[src/rtl/sync_fifo_top.sv]
// Purpose : single-clock parametrised FIFO with programmable almost-full/almost-empty thresholds, occupancy count and overflow/underflow pulses.
// Latency : push -> empty=0 one edge later; standard read returns rddata one edge after the accepted pop; FWFT shows the head word as soon as empty=0.
// Backpr. : push is refused while full unless a pop is accepted in the same cycle; pop is refused while empty; refusals raise a one-cycle overflow/underflow pulse.
//
// Build option: define SYNC_FIFO_FWFT_EN for first-word-fall-through reads
// (rddata continuously presents the head entry; pop consumes it).
//
// Ports
//   clk          in   1          single clock, all state updates on posedge
//   reset_L      in   1          synchronous active-low reset
//   push         in   1          write request
//   wrdata       in   DWIDTH     write data, captured with an accepted push
//   full         out  1          count == DEPTH
//   almost_full  out  1          count >= AFULL_TH
//   overflow     out  1          one-cycle pulse: a push was refused last cycle
//   pop          in   1          read request
//   rddata       out  DWIDTH     read data
//   empty        out  1          count == 0
//   almost_empty out  1          count <= AEMPTY_TH
//   underflow    out  1          one-cycle pulse: a pop was refused last cycle
//   count        out  AWIDTH+1   current occupancy, 0..DEPTH
//
// Parameters: DEPTH must be a power of two >= 2 so that the AWIDTH-bit
// pointers wrap DEPTH-1 -> 0 with plain binary increment.
// AFULL_TH is meaningful in 1..DEPTH, AEMPTY_TH in 0..DEPTH-1.

module sync_fifo_top #(
    parameter int DWIDTH    = 8,
    parameter int DEPTH     = 16,
    parameter int AFULL_TH  = 12,
    parameter int AEMPTY_TH = 4
) (
    input  logic                       clk,
    input  logic                       reset_L,
    input  logic                       push,
    input  logic [DWIDTH-1:0]          wrdata,
    output logic                       full,
    output logic                       almost_full,
    output logic                       overflow,
    input  logic                       pop,
    output logic [DWIDTH-1:0]          rddata,
    output logic                       empty,
    output logic                       almost_empty,
    output logic                       underflow,
    output logic [$clog2(DEPTH):0]     count
);

    localparam int AWIDTH = $clog2(DEPTH);
    localparam int CW     = AWIDTH + 1;

    // Thresholds pre-sized to the count width so comparisons stay width-matched.
    localparam logic [CW-1:0] DEPTH_C  = CW'(DEPTH);
    localparam logic [CW-1:0] AFULL_C  = CW'(AFULL_TH);
    localparam logic [CW-1:0] AEMPTY_C = CW'(AEMPTY_TH);

    // ------------------------------------------------------------------
    // State
    // ------------------------------------------------------------------
    logic [DWIDTH-1:0] mem [DEPTH];

    logic [AWIDTH-1:0] wr_ptr_q, wr_ptr_d;
    logic [AWIDTH-1:0] rd_ptr_q, rd_ptr_d;
    logic [CW-1:0]     count_q,  count_d;

    logic              full_q,   full_d;
    logic              afull_q,  afull_d;
    logic              empty_q,  empty_d;
    logic              aempty_q, aempty_d;
    logic              ovf_q,    ovf_d;
    logic              udf_q,    udf_d;

    logic              pop_ok;
    logic              push_ok;

    // ------------------------------------------------------------------
    // Acceptance and next state
    // ------------------------------------------------------------------
    // Acceptance looks only at registered flags, so there is no
    // combinational path from push/pop to the flag outputs. A push into a
    // full FIFO is legal only when a pop frees the slot in the same cycle;
    // a pop from an empty FIFO is never rescued by a simultaneous push
    // because the pushed word is not yet in storage.
    always_comb begin
        pop_ok   = pop & ~empty_q;
        push_ok  = push & (~full_q | pop_ok);

        wr_ptr_d = wr_ptr_q;
        rd_ptr_d = rd_ptr_q;
        if (push_ok) begin
            wr_ptr_d = wr_ptr_q + AWIDTH'(1);
        end
        if (pop_ok) begin
            rd_ptr_d = rd_ptr_q + AWIDTH'(1);
        end

        count_d  = count_q + CW'(push_ok) - CW'(pop_ok);

        // Flags are derived from the next count and registered, so they
        // describe the occupancy that holds after this edge.
        full_d   = (count_d == DEPTH_C);
        afull_d  = (count_d >= AFULL_C);
        empty_d  = (count_d == '0);
        aempty_d = (count_d <= AEMPTY_C);

        // Pulses last exactly one cycle because they are recomputed every edge.
        ovf_d    = push & ~push_ok;
        udf_d    = pop & ~pop_ok;
    end

    // ------------------------------------------------------------------
    // Control registers
    // ------------------------------------------------------------------
    // Resetting the pointers together with the count is what guarantees
    // that pre-reset contents are unreachable: the storage itself is left
    // untouched, but every slot must be rewritten before it can be read.
    always_ff @(posedge clk) begin
        if (!reset_L) begin
            wr_ptr_q <= '0;
            rd_ptr_q <= '0;
            count_q  <= '0;
            full_q   <= 1'b0;
            afull_q  <= 1'b0;
            empty_q  <= 1'b1;
            aempty_q <= 1'b1;
            ovf_q    <= 1'b0;
            udf_q    <= 1'b0;
        end else begin
            wr_ptr_q <= wr_ptr_d;
            rd_ptr_q <= rd_ptr_d;
            count_q  <= count_d;
            full_q   <= full_d;
            afull_q  <= afull_d;
            empty_q  <= empty_d;
            aempty_q <= aempty_d;
            ovf_q    <= ovf_d;
            udf_q    <= udf_d;
        end
    end

    // ------------------------------------------------------------------
    // Storage (no reset)
    // ------------------------------------------------------------------
    // Writes are suppressed during reset so a push held across reset cannot
    // disturb storage; the pointers would make it unreachable anyway.
    always_ff @(posedge clk) begin
        if (reset_L && push_ok) begin
            mem[wr_ptr_q] <= wrdata;
        end
    end

    // ------------------------------------------------------------------
    // Read path
    // ------------------------------------------------------------------
`ifdef SYNC_FIFO_FWFT_EN
    // First-word-fall-through: the head slot is presented directly. A push
    // into an empty FIFO writes the slot rd_ptr already points at, so it is
    // visible as soon as empty falls. The output is forced to zero while
    // empty so it never exposes stale or pre-reset storage.
    assign rddata = empty_q ? '0 : mem[rd_ptr_q];
`else
    // Standard read: the head word is registered on the accepting edge and
    // held until the next accepted pop. When full with a simultaneous
    // push/pop, wr_ptr == rd_ptr; the non-blocking write means the old head
    // is captured here, preserving order.
    logic [DWIDTH-1:0] rddata_q;

    always_ff @(posedge clk) begin
        if (!reset_L) begin
            rddata_q <= '0;
        end else if (pop_ok) begin
            rddata_q <= mem[rd_ptr_q];
        end
    end

    assign rddata = rddata_q;
`endif

    // ------------------------------------------------------------------
    // Outputs
    // ------------------------------------------------------------------
    assign full         = full_q;
    assign almost_full  = afull_q;
    assign overflow     = ovf_q;
    assign empty        = empty_q;
    assign almost_empty = aempty_q;
    assign underflow    = udf_q;
    assign count        = count_q;

endmodule

[config.mk]
export PLATFORM = ihp-sg13g2
export DESIGN_NAME = sync_fifo_top
export DESIGN_NICKNAME = d
export VERILOG_FILES = /design/src/rtl/sync_fifo_top.sv
export SDC_FILE = /design/constraint.sdc
export NUM_CORES = 1
export LEC_CHECK = 0
export BUFFER_PORTS_ARGS = -buffer_cell sg13g2_buf_2
export CAP_MARGIN = 40
export CORE_ASPECT_RATIO = 1.4
export CORE_MARGIN = 24
export CORE_UTILIZATION = 32
export DETAILED_ROUTE_END_ITERATION = 6
export PLACE_DENSITY = 0.44
export SETUP_SLACK_MARGIN = 0.1
export SLEW_MARGIN = 20
export SYNTH_ARGS = -nofsm -noshare
export SYNTH_HDL_FRONTEND = slang
export SYNTH_SLANG_ARGS = --single-unit
[constraint.sdc]
create_clock -name clk -period 2.4 [get_ports clk]
set_clock_uncertainty 0.05 [all_clocks]
set_input_delay 0.36 -clock clk [delete_from_list [all_inputs] [get_ports clk]]
set_output_delay 0.36 -clock clk [all_outputs]
set_load 0.1 [all_outputs]
# Yosys cells after proc, flatten, opt, wreduce, memory -nomap -nowiden
# Memories as Yosys holds them, arrays and structs flattened. A register that Yosys moved wholly into a read port is not among the register bits.
# Cells that the tools add are included.
[totals] register_bits=19 ram_bits=128 in_bits=12 out_inout_bits=19 elab_cells=31 mem_count=1
[op_classes] addsub=4 n_lt_le_gt_ge=2 eq_ne=1 muxes=2 n_bitwise=9 reduce_logical=3
[memory_table] memory="mem" depth=16 word_bits=8 read_ports=1 rd_clocked_by_memory_dff=1 write_ports=1 line_no="59" text="logic [DWIDTH-1:0] mem [DEPTH];"
[ops] cell="$add A4 B1 Y4 const B" n=2
[ops] cell="$add A5 B1 Y5" n=1
[ops] cell="$eq A5 B5 Y1 const B" n=1
[ops] cell="$ge A5 B4 Y1 const B" n=1
[ops] cell="$le A5 B3 Y1 const B" n=1
[ops] cell="$logic_not A5 Y1" n=1
[ops] cell="$sub A5 B1 Y5" n=1
[ops] cell="$and A1 B1 Y1" n=4
[ops] cell="$not A1 Y1" n=4
[ops] cell="$mux W1" n=2
[ops] cell="$logic_and A1 B1 Y1" n=1
[ops] cell="$logic_not A1 Y1" n=1
[ops] cell="$or A1 B1 Y1" n=1

# Depth between registers and ports, before layout
[depth] word_depth=7 ltp_mapped=8 ltp_nobuf=5

# Worst setup path after synthesis
# No wires, ideal clock.
[synth_timing] path_type="register to register" startpoint="reg empty_q (netlist: empty)" endpoint="mem mem[10][0]" setup_ns=0.122 arrival_ns=1.299 required_ns=2.228 slack_ns=0.929 stages_incl_launch_ff=9 path_buffers=3 synth_period_minus_slack_ns=1.471 cell_sequence="dfrbpq_1 -> nand2b_1 -> buf_4 -> a21oi_2 -> and2_1 -> buf_8 -> nand2_1 -> buf_2 -> mux2_1"
[synth_via] elab_chain_cells=7
[synth_lines] item="from (decl)" line_no="67" text="logic empty_q, empty_d;"
[synth_lines] item="from (signal assigned)" line_no="133" text="empty_q <= empty_d;"
[synth_lines] item="$not A1 Y1" line_no="84" text="pop_ok = pop & ~empty_q;"
[synth_lines] item="$and A1 B1 Y1" line_no="84"
[synth_lines] item="$or A1 B1 Y1" line_no="85" text="push_ok = push & (~full_q | pop_ok);"
[synth_lines] item="$and A1 B1 Y1" line_no="85"
[synth_lines] item="$logic_and A1 B1 Y1" line_no="146" text="if (reset_L && push_ok) begin"
[synth_lines] item="$mux W1" line_no="146"
[synth_lines] item="$mux W1 (implied by the code)" line_no="147" text="mem[wr_ptr_q] <= wrdata;"
[synth_lines] item="to (decl)" line_no="59"
# No other way between the ends.

# Worst setup path after layout
[layout_timing] startpoint="reg empty_q (netlist: empty)" endpoint="mem mem[4][2]"
# The elaborated chain is that of the path after synthesis.

==> out/qor.csv <==
metric,value,unit
fill_cells,2550,
clockBufferDepth,3,
fp.dieH,292,um
r2r-start,empty$_SDFF_PN1_,
wl_per_cell,31.1,um
violations,max-fanout violations,
hp-class,input pin to register,
post-cts-setup-buffers,0,
diodes,0,
avgSynthCellArea,21.3,sq um
netlist_area,0.0136,sq mm
yosys_warnings,1,
cts.clk_slew.worst_paths,30,ps
worstMarginPinSlew,619,ps
vias,4997,
ys_top_cells_by_count,"155 x dfrbpq_1, 132 x mux2_1, 49 x nand2b_1",
power_frac_comb,9.6,%
yosys.area.top_type,dfrbpq_1,
initial_core_util,32.8,%
die_area,0.0647,sq mm
grt_setup_unrepaired,no,
grt_usage,5.74,%
cts_made_buffers,49,
clock_latency,370,ps
layout.cells.non_filler,872,
die_w,222,um
hold_viol,0,
io_buffers,30,
drtIter0Drc,227,
metal2_usage,14.3,%
yosysSeqAreaShare,56.0,%
core,0.0414,sq mm
final_nets,881,
seq_power_share,52.3,%
crit_arrival,1930,ps
drv_fanout,1,
cp-start-kind,register,
fmax,0.579,GHz
io_pins,31,
drive_gt1_share,9.98,%
synth_seq_cells,155,
ys_top_cells_by_area,"dfrbpq_1 56%, mux2_1 18%, nand2b_1 3.3%, mux4_1 3.1%, nand3_1 2.5%",
cts_resized,0,
power_density,462,mW/mm^2
worst-path-max-fanout,8,
synth_cell_types,31,
min_to,underflow$_SDFF_PN0_,
outcome,finished with violations,
worstHoldStart,pop,
ir_worst_vdd,6.68,mV
grt_pass1_wl,40500,um
drv_slew,0,
firstDrtPassIters,4,
routed_wl,27100,um
swShare,18.6,%
overflow,0,
grt_max_degree,17,
hpwlAfterDp,20000,um
place_congestion,0.458,
cts_tree,built,
antenna_found_initial,0,
grt_pass1_vias,5384,
busiest_layer,Metal2,
synthCells,636,
setup_viol,0,
period_needed,1730,ps
vias_per_cell,5.73,
synthMostInstantiatedCell,dfrbpq_1,
well_tap_count,0,
rows,63,
antenna_left,0,
reg2reg_slack,670,ps
critPathRequiredTime,2600,ps
cts-root-buf,buf_8,
cp-end-kind,register,
dp.cells,818,
synth.top_cell.area_share,56.0,%
ys.flop_type,dfrbpq_1,
min_period_over_period,71.9,%
power_switching,0.00140,W
htreeDepth,5,
power_frac_clock,38.1,%
cts_sinks,155,
use_metal4,0,%
fin_setup_tns,0,ps
timing.rr.end,mem[4][2]$_DFFE_PP_,
drcViolationCount,0,
worst_slew_margin_rel,75.3,%
p_int,0.00614,W
areaGrowthSynthToFinish,20.4,%
grt_use_metal3,9.15,%
cap_violations,0,
cts_hold_buf,0,
r2r_cells,5,
p_leak,1650,nW
holdPathStages,2,
worstSetupPathType,register to register,
through the flow:
step	util [%]	area (sq um)	hold slack (ps)	setup slack, ps	total power [W]
2_1_floorplan	-	14700	247	929	0.00452
3_3_place_gp	35.8	14800	256	500	0.00470
3_5_place_dp	35.8	14800	245	464	0.00470
4_1_cts	39.5	16300	92.0	636	0.00760
5_1_grt	39.5	16300	87.2	511	0.00780
6_report	39.5	16300	112	674	0.00754
power by group through the flow:
stage	clock network (W)	registers, W	logic [W]
finish	0.00287	0.00395	0.000723
global route	0.00305	0.00397	0.000788
CTS	0.00292	0.00395	0.000728
detailed placement	0	0.00398	0.000723
global placement	0	0.00398	0.000721
floorplan	0	0.00404	0.000474
flip-flops by register name, indices dropped and copies added (netlist names):
| signal | flops |
|---|---|
| wr_ptr_q | 4 |
| almost_full | 1 |
| almost_empty | 1 |
| overflow | 1 |
| full | 1 |
| mem | 128 |
| underflow | 1 |
| rd_ptr_q | 4 |
| empty | 1 |
| rddata | 8 |
| count | 5 |
how the worst max path moves through the flow:
| stage | startpoint | end | depth (start not counted) |
|---|---|---|---|
| after global routing | rd_ptr_q[0]$_SDFFE_PN0P_ | rddata[2]$_SDFFE_PN0P_ | 7 |
| after CTS | empty$_SDFF_PN1_ | mem[4][1]$_DFFE_PP_ | 5 |
| after global placement | pop | mem[4][4]$_DFFE_PP_ | 6 |
| after detailed placement | pop | mem[4][4]$_DFFE_PP_ | 6 |
| after floorplan | empty$_SDFF_PN1_ | mem[10][0]$_DFFE_PP_ | 8 |
| final | empty$_SDFF_PN1_ | mem[4][2]$_DFFE_PP_ | 5 |
layout by cell type (no fill, tap or decap), drive strengths merged, types with 8 or more instances in the layout:
| cell type | n |
|---|---|
| nor2 | 30 |
| tiehi | 155 |
| o21ai | 33 |
| nand4 | 13 |
| nor3 | 8 |
| xnor2 | 8 |
| nand2 | 31 |
| nor2b | 8 |
| inv | 13 |
| buf | 141 |
| mux2 | 132 |
| mux4 | 11 |
| dfrbpq | 155 |
| a22oi | 16 |
| nand2b | 50 |
| nand3 | 38 |
cells by family after synthesis:
family,share of synthesized area [%]
compound gates,4.29
xor+xnor,1.50
buf+inv,4.79
flops,56.0
mux,20.7
other cells,0.0535
simple gates,12.7
final cells by class:
cell class	count	area (sq um)	area share, %
sequential	155	7590	46.5
multi-input combinational	408	5320	32.5
clock inverter	5	27.2	0.167
timing repair buffer	92	729	4.46
tie	155	1120	6.89
clock buffer	49	1500	9.21
inverter	8	43.5	0.267
per-layer routing:
metal	vias up	routed length [um]	part of all wire [%]
Metal5	-	0	0
Metal4	0	412	1.5
Metal3	60	11700	43
Metal2	2259	14900	55
Metal1	2678	-	-
worst max-delay path: stages, from the launching register on:
cell and delay [ps]:
dfrbpq_1 200, nand2b_1 240, a21oi_2 160, nor2b_1 170, nand3_1 530, mux2_1 250
Note: power is estimated with default switching activity, not from simulation.
